**src/rtl/pipe_skid_stage.sv**
```systemverilog
// pipe_skid_stage: generic valid/ready pipeline stage register.
// Flush drops every held and incoming entry and presents NOP_VALUE as a bubble.
// A saturating counter records the cycles in which the output is stalled.
// Optional feature macro PIPE_SKID_STAGE_SKID_EN adds a second (skid) entry.
// With the skid entry, in_ready becomes a register output and has no
// combinational path from out_ready. The default build has one entry.
module pipe_skid_stage #(
  parameter int                    DATA_WIDTH = 64,
  parameter logic [DATA_WIDTH-1:0] NOP_VALUE  = {DATA_WIDTH{1'b0}},
  parameter int                    CNT_WIDTH  = 16
) (
  input  logic                  clk,
  input  logic                  reset,
  input  logic                  flush,
  input  logic                  in_valid,
  output logic                  in_ready,
  input  logic [DATA_WIDTH-1:0] in_data,
  output logic                  out_valid,
  input  logic                  out_ready,
  output logic [DATA_WIDTH-1:0] out_data,
  output logic [CNT_WIDTH-1:0]  stall_cnt
);

  localparam logic [CNT_WIDTH-1:0] CNT_MAX = '1;

  logic                  main_valid_q, main_valid_d;
  logic [DATA_WIDTH-1:0] main_data_q,  main_data_d;
  logic [CNT_WIDTH-1:0]  stall_cnt_q,  stall_cnt_d;
  logic                  accept;

  assign accept    = in_valid && in_ready;
  assign out_valid = main_valid_q;
  // Gate the held payload so downstream never sees stale data in a bubble.
  assign out_data  = main_valid_q ? main_data_q : NOP_VALUE;
  assign stall_cnt = stall_cnt_q;

`ifdef PIPE_SKID_STAGE_SKID_EN
  logic                  skid_valid_q, skid_valid_d;
  logic [DATA_WIDTH-1:0] skid_data_q,  skid_data_d;

  // in_ready depends only on skid occupancy, so it has no path from out_ready.
  assign in_ready = !skid_valid_q;

  // Next state for the main and skid entries. The skid entry only fills when
  // the main entry is blocked, and it drains into the main entry first.
  always_comb begin
    main_valid_d = main_valid_q;
    main_data_d  = main_data_q;
    skid_valid_d = skid_valid_q;
    skid_data_d  = skid_data_q;
    if (flush) begin
      main_valid_d = 1'b0;
      main_data_d  = NOP_VALUE;
      skid_valid_d = 1'b0;
      skid_data_d  = NOP_VALUE;
    end else if (skid_valid_q) begin
      // Full: in_ready is 0, so nothing new can arrive this cycle.
      if (out_ready) begin
        main_data_d  = skid_data_q;
        skid_valid_d = 1'b0;
      end
    end else if (main_valid_q && !out_ready) begin
      if (accept) begin
        skid_valid_d = 1'b1;
        skid_data_d  = in_data;
      end
    end else begin
      // The main entry is empty or emitting, so a new payload replaces it.
      if (accept) begin
        main_valid_d = 1'b1;
        main_data_d  = in_data;
      end else begin
        main_valid_d = 1'b0;
      end
    end
  end

  // Skid entry registers
  always_ff @(posedge clk or posedge reset) begin
    if (reset) begin
      skid_valid_q <= 1'b0;
      skid_data_q  <= NOP_VALUE;
    end else begin
      skid_valid_q <= skid_valid_d;
      skid_data_q  <= skid_data_d;
    end
  end
`else
  // Single entry: the stage can take a payload when empty or draining.
  assign in_ready = !main_valid_q || out_ready;

  // Next state for the single entry. An accept during an emit replaces the entry.
  always_comb begin
    main_valid_d = main_valid_q;
    main_data_d  = main_data_q;
    if (flush) begin
      main_valid_d = 1'b0;
      main_data_d  = NOP_VALUE;
    end else if (accept) begin
      main_valid_d = 1'b1;
      main_data_d  = in_data;
    end else if (out_ready) begin
      main_valid_d = 1'b0;
    end
  end
`endif

  // Saturating stall counter. Flush does not touch it; only reset clears it.
  always_comb begin
    stall_cnt_d = stall_cnt_q;
    if (main_valid_q && !out_ready && stall_cnt_q != CNT_MAX)
      stall_cnt_d = stall_cnt_q + 1'b1;
  end

  // Main entry and counter registers
  always_ff @(posedge clk or posedge reset) begin
    if (reset) begin
      main_valid_q <= 1'b0;
      main_data_q  <= NOP_VALUE;
      stall_cnt_q  <= '0;
    end else begin
      main_valid_q <= main_valid_d;
      main_data_q  <= main_data_d;
      stall_cnt_q  <= stall_cnt_d;
    end
  end

endmodule

```
**config.mk**
```make
export PLATFORM = asap7
export DESIGN_NAME = pipe_skid_stage
export DESIGN_NICKNAME = d
export VERILOG_FILES = /design/src/rtl/pipe_skid_stage.sv
export SDC_FILE = /design/constraint.sdc
export NUM_CORES = 1
export LEC_CHECK = 0
export BUFFER_PORTS_ARGS = -buffer_cell BUFx2_ASAP7_75t_R
export CORE_UTILIZATION = 28
export CORNER = BC
export CTS_BUF_LIST = BUFx4_ASAP7_75t_R BUFx8_ASAP7_75t_R
export DETAILED_ROUTE_END_ITERATION = 12
export SETUP_SLACK_MARGIN = 5.0
export SLEW_MARGIN = 25
export SYNTH_ARGS = -nofsm -noshare
export SYNTH_HDL_FRONTEND = slang
export SYNTH_SLANG_ARGS = --single-unit
```
**constraint.sdc**
```tcl
# times in ps, capacitances in fF
create_clock -name clk -period 580 [get_ports clk]
set_input_delay 145 -clock clk [delete_from_list [all_inputs] [get_ports clk]]
set_output_delay 145 -clock clk [all_outputs]
set_load 1 [all_outputs]
```
## Word level (Yosys, flattened, before mapping)

Index checks and enable logic that the tools add are counted.
Widths: inputs -> output; s select.

- $add $sub $neg: 1
- Multiply operators: 0
- Divide/modulo/power cells: 0
- Magnitude comparators: 0
- Eq/ne operators: 1
- Shift operators: 0
- Muxes and demuxes: 6
- Bitwise operators: 0
- Reductions and logical operators: 8

Operators by type and width:

| kind | number |
|---|---|
| $mux 64 | 3 |
| $add 16x1->16 const B | 1 |
| $ne 16x16->1 const B | 1 |
| $logic_and 1x1->1 | 3 |
| $mux 1 | 3 |
| $reduce_bool 3->1 | 1 |
| $logic_not 1->1 | 2 |
| $reduce_bool 2->1 | 1 |
| $logic_or 1x1->1 | 1 |

- Bits in registers: 81
- Latch bits: 0
- Memory bits (writable): 0
- Memory bits (read-only): 0
- Bits of input ports: 69
- Output and inout bits: 82
- Word-level logic and storage cells: 19
- Memories kept: 0

## Logic depth before layout (Yosys ltp)

Gate-level depths: netlist of run 1.

- Depth in word-level cells: 5
- Mapped depth: 5
- Mapped depth without buffers: 5

## Worst setup path after synthesis of run 1

OpenSTA, ideal clock, no wires.

- Path type: input to output
- Start: input port out_ready
- End: output port in_ready
- Arrival time: 169.7 ps
- Path slack: 265.3 ps
- Stages on the path: 2
- Path buffers: 0
- Cell sequence: NOR2x1 -> INVx2

- Longest elaborated chain between the ends: 1

Ends and longest elaborated chain:

| item | line | RTL |
|---|---|---|
| start: declaration | 19 | `input logic out_ready,` |
| $logic_or 1x1->1 | 90 | `assign in_ready = !main_valid_q \|\| out_ready;` |
| end: declaration | 16 | `output logic in_ready,` |

Every way passes these cells.

## Worst setup path after layout of run 1

- Start: register main_valid_q (netlist: out_valid)
- End: output port out_data[36]

- Longest elaborated chain between the ends: 1

Ends and longest elaborated chain:

| item | line | RTL |
|---|---|---|
| start: declaration | 26 | `logic main_valid_q, main_valid_d;` |
| start signal: assignment | 122 | `main_valid_q <= main_valid_d;` |
| $mux 64 | 34 | `assign out_data = main_valid_q ? main_data_q : NOP_VALUE;` |
| end: declaration | 20 | `output logic [DATA_WIDTH-1:0] out_data,` |

Every way passes these cells.

==> results.toml, run 1 <==
[global_route]
grt_pass1_vias = 3909
grt_remaining_overflow = 0
track_usage = 0.0609
grt_max_degree = 65
grt_pass1_wl_mm = 2.03

[outcome]
status = "finished clean"

[worst_setup_path]
max_stage_delay_ps = 99
cp_data_required_time_ps = 435
criticalPathCategory = "reg -> out"
cp-end-kind = "primary output"
crit_fanout = 27
cp.arrival_ps = 247
cpMaxStageDelayCell = "DFFASRHQNx1"
startpoint_type = "flip-flop"
cp_cell_sequence = "BUFx3, NOR2x1, BUFx2"

[detailed_routing]
wl_m4_microns = 125
drtAntennaViolNets = 0
m3WireLength_microns = 542
wl_m2_microns = 534
vias = 4050
first_pass_iters = 3
via_per_inst = 5.82
wl_per_cell_microns = 1.83
drt_iter0_drc = 66
remaining_drc_errors = 0
finalWirelength_mm = 1.27
top_layer = "M5"

[placement]
pre_cts_slack_ps = 225
dp_cells = 680
place.gp.congestion = 0.541
port_buffers = 150
dp_hpwl_microns = 935

[final_layout]
area.sequential_sq_um = 30.7
multi_input_area_sq_um = 19.6
syn_to_final_growth_pct = 32.9
final_cell_mix = "BUFx2, INVx1, DFFASRHQNx1, TIEHIx1, NOR2x1"
fin_util = 0.381
antenna_cells = 0
nFillCells = 994
nets = 658
mostFrequentLayoutCell = "BUFx2"
final-instance-count-excl-fill = 696
drive_gt1_frac = 0.327

[clocking]
clock_latency_ps = 48
clk_pin_slew_worst_paths_ps = 17
holdBufCountCts = 0
cts_setup_buffers = 0
clock_path_buffers = 2
cts_sinks = 81
ctsResizeCount = 0
cts-root-buf = "BUFx4"
cts_tree = "done"
htreeDepth = 3
numCtsBuffers = 9

[logic_synthesis]
synth_cell_type_count = 24
yosys.area.top_type = "DFFASRHQNx1"
synth.area.top_cells = "DFFASRHQNx1, AO22x1, NOR2x1"
netlist.area_leader.share = 0.554
synth-seq-cells = 81
syn_area_per_cell_sq_um = 0.153
yosysSeqAreaShare = 0.554
syn_inst = 362
yosys_warnings = 1
synthesis.area_sq_um = 55.4

[timing]
rsz0062_at_grt = "no"
finalSetupTns_ps = 0
layout_worst_path_cycle_share = 0.676
fin_crit_ps = 392
final_max_slew_viol_count = 0
hold_viol = 0
setup_viol = 0
worstMarginPinSlew_ps = 156
skew_ps = 3.56
clock.fmax_mhz = 2550
maxSlewHeadroom = 0.511
finalWorstSetupSlack_ps = 188

[floorplanning]
coreArea_sq_um = 193
ios = 151
rows = 51
die_h_microns = 16.1
start_util = 0.287
die_w_microns = 16.1
dieArea_sq_um = 258

[power]
peakVddDrop_mv = 1.63
p_per_area_mw_per_mm2 = 6270
p_leak_nw = 29.4

[run]
max_cap_violations = 0

[worst_hold_path]
hold_class = "reg -> reg"
-- flip-flops by register name, indices dropped and copies added (netlist names) --
signal and count:
main_data_q 64, stall_cnt 16, out_valid 1
-- metal layers --
layer / GRT usage / vias up
M3: 0.106 / 279
M6: 0 / 0
M5: 0.0238 / 0
M7: 0 / -
M1: - / 1523
M2: 0.146 / 2165
M4: 0.0265 / 83
-- critical path: cells and delay by family, from the launching register on --
family / cells / cell delay, ps
buf+inv: 2 / 73
flops: 1 / 99
simple gates: 1 / 20
-- final cells by class --
type,count,area share
clock inverter,4,0.00475
tap,102,0.0404
multi-input combinational,176,0.266
clock buffer,12,0.0166
inverter,85,0.0509
sequential,81,0.417
timing repair buffer,155,0.157
tie,81,0.0481
-- where the power goes --
group	switching, mW	internal, mW
clock network	0.0749	0.0536
logic	0.0577	0.0629
registers	0.0284	0.185
total	0.161	0.301
-- worst paths after layout --
| kind | start | end | slack, ps | depth (start not counted) |
|---|---|---|---|---|
| max reg2reg | out_valid | main_data_q[60] | 287 | 4 |
| min | stall_cnt[15] | stall_cnt[15] | 40 | 1 |
| max in group asynchronous | reset | main_data_q[55] | 357 | 3 |
| min reg2reg | stall_cnt[15] | stall_cnt[15] | 40 | 1 |
| max | out_valid | out_data[36] | 188 | 3 |
| min in group asynchronous | reset | stall_cnt[2] | 110 | 2 |
-- kinds of logic after synthesis --
| kind of cell | count (synthesis) | share of synthesized area |
|---|---|---|
| flip-flops | 81 | 0.554 |
| AO/OA/AOI/OAI | 73 | 0.170 |
| buffers and inverters | 104 | 0.0923 |
| XOR/XNOR | 11 | 0.0324 |
| other | 1 | 0.000789 |
| AND/OR/NAND/NOR | 92 | 0.151 |
-- synth_stat cells (all sizes together) --
| cell | number |
|---|---|
| NOR3 | 1 |
| AOI21 | 4 |
| AND4 | 2 |
| INV | 85 |
| OR4 | 6 |
| AO22 | 64 |
| OR3 | 4 |
| XNOR2 | 11 |
| OR5 | 2 |
| OA21 | 2 |
| NOR2 | 69 |
| OAI21 | 2 |
| OA211 | 1 |
| TIEHI | 1 |
| OR2 | 3 |
| DFFASRHQN | 81 |
| BUF | 19 |
| AND3 | 4 |
| AND2 | 1 |
-- stage by stage --
step | hold slack (ps) | area [sq um] | total power, mW
CTS | 40.5 | 73.7 | 0.467
detailed placement | 40.5 | 72.1 | 0.339
finish | 40.3 | 73.7 | 0.462
global route | 43.0 | 73.7 | 0.481
global placement | 39.5 | 71.7 | 0.338
floorplan | 37.9 | 58.9 | 0.296
Note: power is estimated with default switching activity, not from simulation.
==> run 2: changes to the inputs <==
==> constraint.sdc (replaced) <==
# times in ps, capacitances in fF
create_clock -name clk -period 403 [get_ports clk]
set_input_delay 100.75 -clock clk [delete_from_list [all_inputs] [get_ports clk]]
set_output_delay 100.75 -clock clk [all_outputs]
set_load 1 [all_outputs]
==> run 2 against run 1 <==
  * Clock skew is 0.56 ps lower
  * Design area is 0.14% higher
  * Sequential share of layout area is 0.058 points lower
  * Setup slack worse by 110 ps
  * Clock-buffer cell count is 1 higher
  * Worst hold slack better by 0.23 ps
==> results.toml, run 2 (synthesis results as in run 1) <==
[detailed_routing]
drt_iter0_drc = 73
first_pass_iters = 2
finalWirelength_mm = 1.32
vias = 4116
remaining_drc_errors = 0
wl_per_cell_microns = 1.89
drtAntennaViolNets = 0
via_per_inst = 5.92

[outcome]
status = "finished clean"

[timing]
hold_viol = 0
setup_viol = 0
layout_worst_path_cycle_share = 0.805
finalWorstSetupSlack_ps = 78.8
final_max_slew_viol_count = 0
skew_ps = 3.01
finalSetupTns_ps = 0
clock.fmax_mhz = 3080
fin_crit_ps = 324
worstMarginPinSlew_ps = 167
maxSlewHeadroom = 0.479
rsz0062_at_grt = "no"

[final_layout]
fin_util = 0.382
largest-register = "main_data_q"
area.sequential_sq_um = 30.7
drive_gt1_frac = 0.324
nets = 658
final_cell_area_sq_um = 73.8
syn_to_final_growth_pct = 33.1
final_cell_mix = "BUFx2, INVx1, DFFASRHQNx1, TIEHIx1, NOR2x1"
largest_reg_flops = 64
nFillCells = 945
antenna_cells = 0
multi_input_area_sq_um = 19.6
mostFrequentLayoutCell = "BUFx2"

[placement]
place.gp.congestion = 0.550
pre_cts_slack_ps = 118
place_area_sq_um = 72.1
dp_hpwl_microns = 969
port_buffers = 150

[floorplanning]
coreArea_sq_um = 193
dieArea_sq_um = 258
die_w_microns = 16.1
rows = 51
start_util = 0.287
die_h_microns = 16.1
ios = 151

[run]
max_cap_violations = 0

[power]
peakVddDrop_mv = 1.91
p_per_area_mw_per_mm2 = 9200
p_leak_nw = 29.6

[clocking]
clk_pin_slew_worst_paths_ps = 18
cts_setup_buffers = 0
cts-root-buf = "BUFx4"
clock_path_buffers = 2
cts_tree = "done"
ctsResizeCount = 0
htreeDepth = 3
clock_latency_ps = 48
cts_sinks = 81
numCtsBuffers = 9
holdBufCountCts = 0

[worst_hold_path]
hold_class = "reg -> reg"

[worst_setup_path]
cp-end-kind = "primary output"
cp_num_buf_inv = 2
crit_fanout = 39
cpMaxStageDelayCell = "DFFASRHQNx1"
criticalPathCategory = "reg -> out"
cp.arrival_ps = 223
cp_cell_sequence = "BUFx6f, NOR2x1, BUFx2"
startpoint_type = "flip-flop"
cp_top_family = "flip-flops"
cp_data_required_time_ps = 302
max_stage_delay_ps = 82

[global_route]
grt_pass1_wl_mm = 2.06
track_usage = 0.0625
grt_max_degree = 45
grt_pass1_vias = 3979
grt_remaining_overflow = 0
## run 2: path summary, 6_finish.rpt
check	startpoint	to	slack, ps	cells past startpoint
worst max-delay path	out_valid	out_data[56]	79	3
worst min-delay path	stall_cnt[15]	stall_cnt[15]	41	1
worst max register to register	out_valid	main_data_q[60]	133	5
worst min register to register	stall_cnt[15]	stall_cnt[15]	41	1
max in group asynchronous	reset	stall_cnt[13]	244	3
min in group asynchronous	reset	stall_cnt[5]	79	2
## run 2: area by class of cell
| cell class | instances | area share |
|---|---|---|
| Timing Repair Buffer | 155 | 0.157 |
| Clock buffer | 13 | 0.0209 |
| Clock inverter | 2 | 0.00198 |
| Tap cell | 102 | 0.0403 |
| Tie cell | 81 | 0.0480 |
| Sequential cell | 81 | 0.416 |
| Multi-Input combinational cell | 176 | 0.265 |
| Inverter | 85 | 0.0508 |
## run 2: per-layer routing
metal / global-route usage / wire length, microns / vias to the layer above
M1: - / - / 1522
M2: 0.144 / 534 / 2233
M3: 0.114 / 588 / 277
M4: 0.0256 / 126 / 84
M5: 0.0253 / 67 / 0
M6: 0 / 0 / 0
M7: 0 / 0 / -
## run 2: power by group
group,total (mW),switching [mW],leakage (nW),internal (mW)
Sequential,0.307,0.0408,8.84,0.266
Clock,0.197,0.102,1.32,0.0950
Combinational,0.174,0.0845,19.4,0.0898
## run 2: worst reg2reg max path, stage delays in order, from the launching register on
cell and delay [ps]:
DFFASRHQNx1 82, NOR2x1 32, INVx2 21, AND3x1 55
BUFx6f 40, AO22x1 29
## run 2: metrics by stage
step | instances | power, mW | hold slack [ps]
final | 695 | 0.679 | 40.6
after global routing | 695 | 0.704 | 42.5
after CTS | 695 | 0.684 | 41.0
after detailed placement | 680 | 0.488 | 40.2
after global placement | 680 | 0.486 | 39.7
after floorplan | 442 | 0.426 | 37.9
==> run 3: changes to the inputs <==
==> constraint.sdc (replaced) <==
# times in ps, capacitances in fF
create_clock -name clk -period 310 [get_ports clk]
set_input_delay 77.5 -clock clk [delete_from_list [all_inputs] [get_ports clk]]
set_output_delay 77.5 -clock clk [all_outputs]
set_load 1 [all_outputs]
==> run 3 against run 2 <==
  * Critical path depth increased by 1
  * Clock-buffer cell count shrank 1
  * Non-clock buffer count up 2
  * Worst hold slack worse by 2.7 ps
  * Utilization about the same
  * Via count down 0.90%
  * Power is 28% higher
  * Wire length fell by 1.7%
  * Sequential share of layout area barely moved
  * Final cell count up 0.43%
  * Global-route usage is 0.13 points lower
  * Clock skew about the same
  * Critical path type unchanged
  * Largest cell class unchanged
==> results.toml, run 3 (synthesis results as in run 1) <==
[outcome]
status = "finished clean"

[worst_setup_path]
startpoint_type = "flip-flop"
r2r_cells = 6
cp-end-kind = "primary output"
cp_top_family = "buffers and inverters"
r2r_end = "main_data_q[53]"
max_stage_delay_ps = 44
reg2reg_from = "out_valid"
cp.arrival_ps = 215
reg2reg_slack_ps = 65
cp_cell_sequence = "BUFx3, NOR2x1, INVx2, BUFx2"
crit_fanout = 28
cp_data_required_time_ps = 233
cp_num_cells = 4
criticalPathCategory = "reg -> out"
cpMaxStageDelayCell = "DFFASRHQNx1"
cp_num_buf_inv = 3

[detailed_routing]
wl_m2_microns = 529
vias = 4079
drtAntennaViolNets = 0
first_pass_iters = 2
m3WireLength_microns = 558
drt_iter0_drc = 91
finalWirelength_mm = 1.29
via_per_inst = 5.84
remaining_drc_errors = 0
wl_m4_microns = 123
wl_per_cell_microns = 1.85

[clocking]
clk_pin_slew_worst_paths_ps = 21
cts_sinks = 81
cts_tree = "done"
clock_path_buffers = 2
htreeDepth = 3
ctsResizeCount = 0
holdBufCountCts = 0
cts-root-buf = "BUFx4"
numCtsBuffers = 9
cts_setup_buffers = 0
clock_latency_ps = 48

[final_layout]
nets = 660
largest_reg_flops = 64
syn_to_final_growth_pct = 33.2
final_cell_mix = "BUFx2, INVx1, DFFASRHQNx1, TIEHIx1, NOR2x1"
largest-register = "main_data_q"
mostFrequentLayoutCell = "BUFx2"
area.sequential_sq_um = 30.7
drive_gt1_frac = 0.327
fin_util = 0.382
nFillCells = 951
antenna_cells = 0
multi_input_area_sq_um = 19.6

[floorplanning]
die_w_microns = 16.1
die_h_microns = 16.1
start_util = 0.287
dieArea_sq_um = 258
ios = 151
rows = 51
coreArea_sq_um = 193

[placement]
dp_hpwl_microns = 956
port_buffers = 150
place.gp.congestion = 0.539
pre_cts_slack_ps = 75.5

[power]
p_leak_nw = 29.5
total_power_mw = 0.870
p_per_area_mw_per_mm2 = 11800
peakVddDrop_mv = 2.41

[timing]
finalWorstSetupSlack_ps = 18.0
clock.fmax_mhz = 3420
fin_crit_ps = 292
rsz0062_at_grt = "no"
layout_worst_path_cycle_share = 0.942
hold_viol = 0
setup_viol = 0
worstMarginPinSlew_ps = 155
skew_ps = 2.96
finalSetupTns_ps = 0
final_max_slew_viol_count = 0
maxSlewHeadroom = 0.517

[worst_hold_path]
hold_depth = 2
holdPathEnd = "main_data_q[52]"
hold_class = "in -> reg"
holdCritStartpoint = "in_data[52]"

[global_route]
track_usage = 0.0612
grt_remaining_overflow = 0
grt_pass1_wl_mm = 2.04
grt_max_degree = 58
grt_pass1_vias = 3885

[run]
max_cap_violations = 0
==> run 3: layout make-up <==
cell class,instances,share of cell area
Tie cell,81,0.0480
Tap cell,102,0.0403
Timing Repair Buffer,157,0.158
Sequential cell,81,0.416
Clock inverter,4,0.00454
Multi-Input combinational cell,176,0.265
Clock buffer,12,0.0176
Inverter,85,0.0508
==> run 3: how the worst max path moves through the flow <==
stage	from	slack (ps)	endpoint
final	out_valid	18	in_ready
after global routing	out_valid	10	in_ready
after CTS	out_valid	27	in_ready
after detailed placement	out_valid	75	in_ready
after global placement	out_valid	78	in_ready
after floorplan	reset	86	main_data_q[0]
==> run 3: metrics by stage <==
step	area, sq um	hold WS [ps]	std cells
floorplan	58.9	37.9	442
global placement	72.2	39.7	682
detailed placement	72.2	39.8	682
CTS	73.8	36.8	698
global route	73.8	34.3	698
finish	73.8	37.8	698
==> run 3: layer usage <==
metal  global-route usage  part of all wire  up-vias
M5                 0.0294             0.063        0
M7                      0                 0        -
M4                 0.0265             0.095       85
M2                  0.140              0.41     2212
M1                      -                 -     1527
M6                      0                 0        0
M3                  0.108              0.43      255
==> run 3: power by group <==
part           leakage (nW)  internal (mW)  switching (mW)
Sequential             8.84          0.346          0.0504
Clock                  1.23          0.107           0.140
Combinational          19.5          0.117           0.111
